<file path="src/rtl/clock_period_meter.sv">
// -----------------------------------------------------------------------------
// clock_period_meter
//
// Measures the period and high time of a slow, asynchronous clock-like input
// in cycles of the fast system clock. A fresh result pair is flagged with a
// single-cycle valid pulse. If no rising edge arrives within the counter
// range, a sticky timeout flag is raised until the next valid result.
//
// Ports:
//   clk_i        fast system clock, all logic on its rising edge
//   reset_n      asynchronous active-low reset
//   sig_i        slow signal under measurement, asynchronous to clk_i
//   period_o     rise-to-rise period of the last complete cycle
//   high_o       rise-to-fall high time of that same cycle
//   valid_o      one-cycle pulse when period_o/high_o update
//   timeout_o    level flag, no rising edge within 2^CNT_W-1 cycles
//   dbg_state_o  FSM state (0 = WAIT_EDGE, 1 = MEASURE)
//
// Handshake: valid_o is a pure strobe with no ready/backpressure. The result
// pair on period_o/high_o is meaningful in the cycle valid_o is high and is
// held stable until the next valid_o pulse.
// -----------------------------------------------------------------------------
module clock_period_meter #(
   parameter int CNT_W = 16
) (
   input  logic             clk_i,
   input  logic             reset_n,
   input  logic             sig_i,
   output logic [CNT_W-1:0] period_o,
   output logic [CNT_W-1:0] high_o,
   output logic             valid_o,
   output logic             timeout_o,
   output logic             dbg_state_o
);

   typedef enum logic {
      WAIT_EDGE = 1'b0,
      MEASURE   = 1'b1
   } state_t;

   localparam logic [CNT_W-1:0] CNT_MAX = '1;
   localparam logic [CNT_W-1:0] CNT_ONE = {{(CNT_W-1){1'b0}}, 1'b1};

   state_t           r_state;
   state_t           w_state_nxt;

   logic             r_s1;
   logic             r_s2;
   logic             r_s3;
   logic             w_rise;
   logic             w_fall;

   logic [CNT_W-1:0] r_cnt;
   logic [CNT_W-1:0] w_cnt_nxt;
   logic [CNT_W-1:0] r_hi_lat;
   logic [CNT_W-1:0] w_hi_lat_nxt;
   logic [CNT_W-1:0] r_period;
   logic [CNT_W-1:0] w_period_nxt;
   logic [CNT_W-1:0] r_high;
   logic [CNT_W-1:0] w_high_nxt;
   logic             r_valid;
   logic             w_valid_nxt;
   logic             r_timeout;
   logic             w_timeout_nxt;

   // Three-flop synchronizer; s1 may go metastable, edges are decoded
   // from the settled s2/s3 pair only.
   always_ff @(posedge clk_i or negedge reset_n) begin
      if (!reset_n) begin
         r_s1 <= 1'b0;
         r_s2 <= 1'b0;
         r_s3 <= 1'b0;
      end else begin
         r_s1 <= sig_i;
         r_s2 <= r_s1;
         r_s3 <= r_s2;
      end
   end

   assign w_rise = r_s2 & ~r_s3;
   assign w_fall = ~r_s2 & r_s3;

   always_ff @(posedge clk_i or negedge reset_n) begin
      if (!reset_n) begin
         r_state   <= WAIT_EDGE;
         r_cnt     <= '0;
         r_hi_lat  <= '0;
         r_period  <= '0;
         r_high    <= '0;
         r_valid   <= 1'b0;
         r_timeout <= 1'b0;
      end else begin
         r_state   <= w_state_nxt;
         r_cnt     <= w_cnt_nxt;
         r_hi_lat  <= w_hi_lat_nxt;
         r_period  <= w_period_nxt;
         r_high    <= w_high_nxt;
         r_valid   <= w_valid_nxt;
         r_timeout <= w_timeout_nxt;
      end
   end

   always_comb begin
      w_state_nxt   = r_state;
      w_cnt_nxt     = r_cnt;
      w_hi_lat_nxt  = r_hi_lat;
      w_period_nxt  = r_period;
      w_high_nxt    = r_high;
      w_valid_nxt   = 1'b0;
      w_timeout_nxt = r_timeout;

      if (r_state == WAIT_EDGE) begin
         // Idle until the first rise; falls carry no information yet.
         w_cnt_nxt = '0;
         if (w_rise) begin
            w_cnt_nxt   = CNT_ONE;
            w_state_nxt = MEASURE;
         end
      end else begin
         if (w_fall) begin
            w_hi_lat_nxt = r_cnt;
         end
         if (w_rise) begin
            // A rise takes priority over the counter limit, so a period of
            // exactly CNT_MAX is still reported. The rise cycle itself is
            // cycle 1 of the next period.
            w_period_nxt  = r_cnt;
            w_high_nxt    = r_hi_lat;
            w_valid_nxt   = 1'b1;
            w_timeout_nxt = 1'b0;
            w_cnt_nxt     = CNT_ONE;
         end else if (r_cnt == CNT_MAX) begin
            // Counter would overflow: give up on this period and wait for
            // a fresh rise. Results keep their last values.
            w_timeout_nxt = 1'b1;
            w_cnt_nxt     = '0;
            w_state_nxt   = WAIT_EDGE;
         end else begin
            w_cnt_nxt = r_cnt + CNT_ONE;
         end
      end
   end

   assign period_o    = r_period;
   assign high_o      = r_high;
   assign valid_o     = r_valid;
   assign timeout_o   = r_timeout;
   assign dbg_state_o = (r_state == MEASURE);

endmodule

</file>
<file path="config.mk">
export PLATFORM = asap7
export DESIGN_NAME = clock_period_meter
export DESIGN_NICKNAME = d
export VERILOG_FILES = /design/src/rtl/clock_period_meter.sv
export SDC_FILE = /design/constraint.sdc
export NUM_CORES = 1
export LEC_CHECK = 0
export BUFFER_PORTS_ARGS = -buffer_cell BUFx2_ASAP7_75t_R
export CORE_ASPECT_RATIO = 0.8
export CORE_MARGIN = 1
export CORE_UTILIZATION = 52
export CORNER = BC
export DETAILED_ROUTE_END_ITERATION = 8
export GPL_TIMING_DRIVEN = 0
export PLACE_DENSITY = 0.72
export SYNTH_ARGS = -nofsm -noshare
export SYNTH_HDL_FRONTEND = slang
export SYNTH_SLANG_ARGS = --single-unit
export TNS_END_PERCENT = 20
</file>
<file path="constraint.sdc">
# times in ps, capacitances in fF
create_clock -name clk_i -period 350 [get_ports clk_i]
set_clock_uncertainty 20 [all_clocks]
set_input_delay 70 -clock clk_i [delete_from_list [all_inputs] [get_ports clk_i]]
set_output_delay 70 -clock clk_i [all_outputs]
set_load 1 [all_outputs]
</file>
==> metrics, run 1 <==
outcome=finished, final reports clean; setup TNS=0 ps; DR vias/cell=5.93; Slew headroom=23.7%; RSZ-0062 raised after global routing=false; Mapped Area=44.6 um2; final hold viol count=0; DRT iter0 DRCs=82; Tot GR Track Use=7.17%; PwrDens=12900 mW/mm2; Vias=2688; final core utilization=64.2%; Switching Power=204 uW; # fillers=448; Net Sw Frac=29.5%; Critical Path AT=261 ps; count of different cell masters after synthesis=21; number of setup violations in the final report=0; global-route wire length before repair=1170 um; Fmax achieved=4180 MHz; leakage power=24.5 nW; combinational fraction of design power=22.9%; worst slew pin tran=244 ps; crit path kind=flop to flop; WHS=11.4 ps; row cnt=30; Max Slew Vio Count=0; chip height=10.3 um; DR WL M3=338 um; nets@finish=393; yosys warns=1; final critical-path share of the clock period=68.3%; Post-Route WL=707 um; port bufs=37; share of post-route cells with drive strength above 1=35.4%; io pins=38; startpoint type of the worst setup path=flop; CTS sink cnt=70; Diodes inserted=0; clk buf depth=2; P_int=488 uW; fin crit period=239 ps; CTS clk-pin slew, worst paths=24 ps; number of antenna-violating nets in the routed design=0; WP data required=372 ps; part of the power in registers=49.0%; worst-path fanout max=10; flops & latches, synth=70; Seq/Total Area, Yosys=59.5%; Initial Utilization=53.4%; hold crit path type=flop to flop; max_cap viols=0; FF+latch area=26.5 um2; multi-input logic area=15.0 um2; wl on M2=275 um; CP endpoint kind=flop; die area=127 um2; CTS tree=done; Root Driver=BUFx2; DRC viols=0; area grow syn2layout=20.3%; fin cells=453; Clock power frac=28.0%; routability cong.=0.537; setup repair bufs after CTS=0; clock latency on the worst-skew pair=45 ps; pin count of the biggest net entering global routing=71; DP HPWL=500 um; overflow left after global routing=0; vias in the first global route=2478; Num CTS Buffers=9; Post-Synthesis Cells=272; Die W=12.4 um; routed len/inst=1.56 um; core area=83.5 um2; Worst VDD drop=4.40 mV; cell count after placement=438; H-tree depth=3; DRT Pass-1 Iters=4; synthesized area per cell=0.164 um2; routed wl M4=73 um
placed cells by master (no fill, tap or decap):
master       count
AND2x2          16
AND2x4           4
AND3x1           5
AND3x2           6
AO22x1           2
AOI21x1         17
BUFx2           57
BUFx6f           4
BUFx8            5
DFFASRHQNx1     70
INVx1           38
NAND2x1         37
OA211x2          2
OA21x2          34
OAI21x1          6
OR2x2            5
OR3x1            6
OR3x2            2
OR4x1            2
OR5x1            1
TIEHIx1         70
XOR2x2           4
cells in the mapped netlist, drive strengths merged:
| cell type | instances | share of area [%] |
|---|---|---|
| OR2 | 5 | 0.98 |
| AND2 | 20 | 4.4 |
| NAND2 | 37 | 7.3 |
| OA21 | 34 | 7.8 |
| BUF | 14 | 2.9 |
| DFFASRHQN | 70 | 59 |
| AO22 | 2 | 0.59 |
| AOI21 | 17 | 4.4 |
| OR5 | 1 | 0.26 |
| OR3 | 8 | 1.6 |
| TIEHI | 1 | 0.098 |
| INV | 38 | 3.7 |
| OR4 | 2 | 0.46 |
| OAI21 | 6 | 1.6 |
| AND3 | 11 | 2.4 |
| XOR2 | 4 | 1.4 |
| OA211 | 2 | 0.52 |
state kept, by name, indices dropped and copies added (netlist names):
register and count:
r_s2 1, timeout_o 1, r_cnt 16, r_s1 1
r_hi_lat 16, valid_o 1, r_s3 1, dbg_state_o 1
high_o 16, period_o 16
final cells by class:
class,count,share of cell area [%]
tie cells,70,5.70
repair buffers,38,5.16
flip-flops and latches,70,49.4
inverters,38,3.10
multi-input cells,149,28.0
well taps,60,3.26
clock buffers,14,2.85
plain buffers,14,2.44
power by group through the flow:
stage          Clock [mW]  Combinational (mW)  Sequential [mW]
2_1_floorplan           0               0.116            0.343
3_3_place_gp            0               0.158            0.347
6_report            0.194               0.159            0.339
5_1_grt             0.205               0.168            0.342
3_5_place_dp            0               0.160            0.348
4_1_cts             0.197               0.161            0.340
worst max-delay path: stages, from the launching register on:
cell,delay (ps)
DFFASRHQNx1,60
OR5x1,40
BUFx6f,17
OR3x1,22
BUFx6f,17
OA21x2,23
BUFx6f,19
AND2x4,15
final timing paths:
check,cells after the start,end,slack (ps),start
max reg2reg,7,r_cnt[12],111,r_cnt[1]
min reg2reg,1,r_s2,11,r_s1
min in group asynchronous,1,high_o[3],43,reset_n
max,7,r_cnt[12],111,r_cnt[1]
min,1,r_s2,11,r_s1
max in group asynchronous,1,high_o[8],211,reset_n
stage by stage:
| step | total power, mW | area (um2) | setup slack (ps) |
|---|---|---|---|
| after CTS | 0.697 | 53.7 | 112 |
| after global routing | 0.715 | 53.7 | 107 |
| after global placement | 0.505 | 52.1 | 116 |
| after detailed placement | 0.507 | 52.1 | 117 |
| after floorplan | 0.459 | 47.6 | 128 |
| final | 0.692 | 53.7 | 111 |
cells by family (layout without fill, tap and decap cells):
logic type / after synthesis / in the layout / synth area share [%]
DFF: 70 / 70 / 59.5
AOI/OAI and AO/OA: 61 / 61 / 14.9
xor gates and xnor gates: 4 / 4 / 1.44
and+or+nand+nor: 84 / 84 / 17.4
other: 1 / 70 / 0.0981
buffers and inverters: 52 / 104 / 6.67
layer usage:
metal | GRT usage, % | vias up | part of all wire, %
M7 | 0 | - | 0
M3 | 13.2 | 142 | 48
M4 | 3.59 | 29 | 10
M1 | - | 1021 | -
M5 | 1.93 | 0 | 2.7
M6 | 0 | 0 | 0
M2 | 16.9 | 1496 | 39
what timing repair did:
action / 4_1_cts / 5_1_grt
hold buffers: 1 / 0
gates resized for setup: 0 / 0
endpoints found under the hold margin: 1 / 0
Power figures use the tool's default switching activity.
==> inputs of run 2 (changes only) <==
ABC_AREA = 1   (was unset)
PLACE_DENSITY = 0.71   (was 0.72)
clock period = 230 ps   (was 350 ps; I/O delays follow)
==> metrics, run 2 <==
post-synth top area cell=DFFASRHQNx1; Tot GR Track Use=7.75%; io pins=38; CTS clk-pin slew, worst paths=18 ps; post-synthesis compound-gate area fraction=12.9%; row cnt=31; CTS tree=done; RSZ-0062 raised after global routing=false; Mapped Area=48.6 um2; DR vias/cell=5.74; clk buf depth=2; area fraction of the dominant cell type after synthesis=54.6%; crit path kind=flop to flop; combinational fraction of design power=19.5%; nets@finish=448; post-route total power=881 uW; worst min-delay path startpoint=r_s1; routed len/inst=1.58 um; Slew headroom=24.2%; Diodes inserted=0; slowest stage delay, CP=56 ps; yosys warns=1; most frequent cells in the layout=DFFASRHQNx1 (70), TIEHIx1 (70), INVx1 (60), NOR2x1 (60), AO21x1 (48); Initial Utilization=54.1%; chip height=10.7 um; fin crit period=218 ps; Max Slew Vio Count=0; cells taking the most area after synthesis=DFFASRHQNx1 (55%), NOR2x1 (11%), AO21x1 (8.6%); final core utilization=64.9%; DRC viols=0; final critical-path share of the clock period=94.9%; Post-Route WL=809 um; adder-cell share of the synthesized area=0%; Critical Path AT=230 ps; max_cap viols=0; Post-Synthesis Cells=325; global-route wire length before repair=1330 um; post_cts resized=0; leakage power=25.6 nW; number of antenna-violating nets in the routed design=0; # fillers=502; part of the power in registers=43.5%; worst slew pin tran=242 ps; WP data required=242 ps; most frequent cell after synthesis=DFFASRHQNx1; Setup crit start=r_cnt[5]; Vias=2940; area grow syn2layout=19.9%; hold crit path type=flop to flop; xor-xnor portion of the synthesized cell area=0.659%; P_int=577 uW; Seq/Total Area, Yosys=54.6%; H-tree depth=3; DRT Pass-1 Iters=2; port bufs=37; simple-gate portion of the synthesized area=22.6%; routability cong.=0.528; Root Driver=BUFx4; Net Sw Frac=34.5%; clock latency on the worst-skew pair=47 ps; setup TNS=0 ps; CTS sink cnt=70; core area=89.9 um2; Worst VDD drop=5.71 mV; final hold viol count=0; count of different cell masters after synthesis=24; overflow left after global routing=0; startpoint type of the worst setup path=flop; top cells by count, synth=DFFASRHQNx1 (70), INVx1 (60), NOR2x1 (60); PwrDens=15100 mW/mm2; synthesized area per cell=0.150 um2; CP top delay family=simple AND/OR/NAND/NOR gates; vias in the first global route=2779; CP endpoint kind=flop; outcome=finished, final reports clean; Switching Power=304 uW; number of setup violations in the final report=0; WP buf/inv=2; DRT iter0 DRCs=60; DP HPWL=598 um; main combinational cell family by area after synthesis=simple AND/OR/NAND/NOR gates; Post-synth ARST share=100%; Fmax achieved=4580 MHz; share of post-route cells with drive strength above 1=22.2%; FF-to-FF Start=r_cnt[5]; slowest stage cell, crit path=DFFASRHQNx1; die area=136 um2; Clock power frac=37.0%; Num CTS Buffers=9; worst-path fanout max=10; Top FF cell, synth=DFFASRHQNx1; Die W=12.8 um; pin count of the biggest net entering global routing=71; crit-path cells=NOR2x1, NAND2x2, INVx1, NAND2x1, OAI21x1, BUFx12f, AOI21x1; flops & latches, synth=70
[run 2: changes by cell type in the layout (fill, tap and decap cells not counted), sizes merged, moves of 9 or more]
| cell | previous run | this run |
|---|---|---|
| NOR2 | 0 | 67 |
| NAND2 | 37 | 19 |
| AND3 | 11 | 2 |
| OA21 | 34 | 8 |
| AO21 | 0 | 48 |
| AND2 | 20 | 4 |
| INV | 38 | 68 |
[run 2: cells by family (layout without fill, tap and decap cells)]
group | after synthesis | after routing
simple gates | 106 | 106
buf+inv | 79 | 135
flops | 70 | 70
compound gates | 67 | 67
xor+xnor | 2 | 2
other cells | 1 | 70
[run 2: worst paths after layout]
check	endpoint	slack [ps]	cells past startpoint
max	r_cnt[12]	12	7
min	r_s2	12	1
max reg2reg	r_cnt[12]	12	7
min reg2reg	r_s2	12	1
max in group asynchronous	r_hi_lat[10]	117	1
min in group asynchronous	r_cnt[5]	22	1
[run 2: worst register-to-register path: cells and delay by family, from the launching register on]
kind | cells | stage delay [ps]
DFF | 1 | 56
AOI/OAI and AO/OA | 2 | 35
and+or+nand+nor | 3 | 57
buffers and inverters | 2 | 35
[run 2: metrics by stage]
step                area [um2]  hold WS [ps]  cells  worst slack, ps
finish                    58.3          11.6    512             11.7
global route              58.3          10.6    512             3.14
CTS                       58.3          11.2    512             11.3
detailed placement        56.2          11.6    493             14.7
global placement          56.2          10.9    493             16.8
floorplan                 51.7          9.10    394             31.5
[run 2: area by class of cell]
cell class                      count  area [um2]  area share, %
Multi-Input combinational cell    175        17.6           30.2
Buffer                             15        1.57           2.70
Tie cell                           70        3.06           5.25
Timing Repair Buffer               40        2.92           5.00
Clock buffer                       11        1.27           2.17
Sequential cell                    70        26.5           45.5
Clock inverter                      5       0.685           1.17
Tap cell                           62        1.81           3.10
Inverter                           64        2.86           4.90
[run 2: power groups by stage]
stage	sequential (mW)	combinational (mW)	clock, mW
after detailed placement	0.393	0.171	0
after CTS	0.384	0.173	0.329
final	0.383	0.172	0.326
after floorplan	0.389	0.128	0
after global routing	0.385	0.182	0.342
after global placement	0.392	0.170	0
[run 2: layer usage]
layer | wire [um] | track usage (%) | vias to the layer above
M2 | 320 | 17.8 | 1600
M4 | 67 | 2.62 | 29
M6 | 0 | 0 | 0
M7 | 0 | 0 | -
M1 | - | - | 1149
M3 | 397 | 15.3 | 162
M5 | 23 | 2.39 | 0
[run 2: what timing repair did]
| action | CTS | global route |
|---|---|---|
| hold buffers | 3 | 0 |
| hold endpoints to repair | 1 | 0 |
| setup buffers | 0 | 0 |
==> inputs of run 3 (changes only) <==
ABC_AREA = unset   (was 1)
CORE_UTILIZATION = 58   (was 52)
PLACE_DENSITY = 0.79   (was 0.71)
==> metrics, run 3 (synthesis gave the netlist of run 1 again) <==
port bufs=37; Diodes inserted=0; worst slew pin tran=241 ps; outcome=finished, final reports clean; DRT Pass-1 Iters=3; WHS Path Cells=1; WP data required=253 ps; area grow syn2layout=23.5%; path depth of the worst reg2reg path=8; final core utilization=74.5%; DRC viols=0; setup TNS=0 ps; crit path kind=flop to flop; PwrDens=20500 mW/mm2; overflow left after global routing=0; Slew headroom=24.6%; global-route wire length before repair=1210 um; # fillers=385; multi-input logic area=15.0 um2; clock latency on the worst-skew pair=46 ps; DRT iter0 DRCs=105; leakage power=26.4 nW; Root Driver=BUFx2; FF+latch area=26.5 um2; CP endpoint kind=flop; fin crit period=225 ps; worst-path fanout max=10; max_cap viols=0; cell count after placement=434; Fmax achieved=4450 MHz; final critical-path share of the clock period=97.6%; startpoint type of the worst setup path=flop; routed len/inst=1.61 um; routability cong.=0.552; DP HPWL=513 um; r2r setup slk=5 ps; Die W=11.8 um; io pins=38; Max Slew Vio Count=0; Initial Utilization=60.4%; WHS Endpoint=r_s2; Critical Path AT=248 ps; Post-Route WL=745 um; chip height=9.84 um; DR vias/cell=6.07; CTS tree=done; core area=73.9 um2; pin count of the biggest net entering global routing=71; CTS clk-pin slew, worst paths=25 ps; Reg-to-Reg End=r_cnt[5]; hold crit path type=flop to flop; Tot GR Track Use=8.26%; worst min-delay path startpoint=r_s1; RSZ-0062 raised after global routing=false; Vias=2817; fin cells=464; most frequent cells in the layout=DFFASRHQNx1 (70), TIEHIx1 (70), BUFx2 (60), INVx1 (38), NAND2x1 (37); number of antenna-violating nets in the routed design=0; row cnt=28; number of setup violations in the final report=0; CTS sink cnt=70; die area=116 um2; clk buf depth=2; vias in the first global route=2582; Worst VDD drop=8.06 mV; share of post-route cells with drive strength above 1=37.7%; final hold viol count=0; Num CTS Buffers=9; FF-to-FF Start=r_cnt[0]; nets@finish=406; H-tree depth=3
## run 3: cell count changes in the layout (fill, tap and decap cells not counted), sizes merged, moves of 6 or more
| cell | before | now |
|---|---|---|
| NOR2 | 67 | 0 |
| AO21 | 48 | 0 |
| INV | 68 | 39 |
| OA21 | 8 | 34 |
| NAND2 | 19 | 37 |
| AND2 | 4 | 20 |
| BUF | 66 | 80 |
| AND3 | 2 | 11 |
| AOI21 | 10 | 17 |
| NAND3 | 7 | 0 |
| OR3 | 1 | 8 |
| NOR3 | 6 | 0 |
## run 3: through the flow
step / setup WS (ps) / total power [mW] / cell area (um2) / hold slack [ps]
2_1_floorplan: 7.74 / 0.698 / 47.6 / 9.10
3_3_place_gp: -3.66 / 0.768 / 51.9 / 11.2
3_5_place_dp: -3.76 / 0.773 / 51.9 / 11.7
4_1_cts: 2.58 / 1.13 / 54.5 / 9.83
5_1_grt: 1.91 / 1.16 / 55.1 / 9.08
6_report: 5.45 / 1.13 / 55.1 / 11.9
## run 3: cell type report
type / instances / area share, %
Inverter: 38 / 3.02
Clock buffer: 15 / 3.23
Buffer: 14 / 2.38
Tap cell: 56 / 2.97
Sequential cell: 70 / 48.2
Clock inverter: 1 / 0.132
Tie cell: 70 / 5.56
Timing Repair Buffer: 51 / 7.20
Multi-Input combinational cell: 149 / 27.3
## run 3: worst max-delay path by stage
stage	start	end	slack, ps	depth (start not counted)
detailed placement	r_cnt[1]	r_cnt[12]	-4	7
global route	r_cnt[0]	r_cnt[14]	2	7
CTS	r_cnt[4]	r_cnt[9]	3	7
global placement	r_cnt[1]	r_cnt[10]	-4	7
floorplan	r_cnt[1]	r_cnt[10]	8	7
finish	r_cnt[0]	r_cnt[5]	5	8
## run 3: what timing repair did
action                                  in CTS  in global routing
endpoints found under the hold margin        1                  0
resized for setup                            1                  1
hold buffers                                 3                  0
pin swaps                                    1                  1
setup buffers                                5                  5
gates cloned                                 1                  0
endpoints found under the setup margin      12                  9
## run 3: worst max-delay path, stage by stage, from the launching register on
cell	delay, ps
DFFASRHQNx1	45
BUFx6f	15
OR5x1	28
BUFx6f	16
OR3x1	21
BUFx6f	17
OA21x2	24
BUFx6f	17
AND2x4	14
## run 3: metal layers
layer | up-vias | wire, um | GRT usage (%)
M3 | 166 | 380 | 16.2
M7 | - | 0 | 0
M5 | 0 | 25 | 3.03
M2 | 1564 | 269 | 18.2
M4 | 38 | 70 | 3.25
M6 | 0 | 0 | 0
M1 | 1049 | - | -
## run 3: power breakdown
group,total [mW],internal (mW),switching (mW)
Sequential,0.503,0.465,0.0382
Clock,0.344,0.186,0.158
Combinational,0.282,0.147,0.135
Total,1.13,0.798,0.331
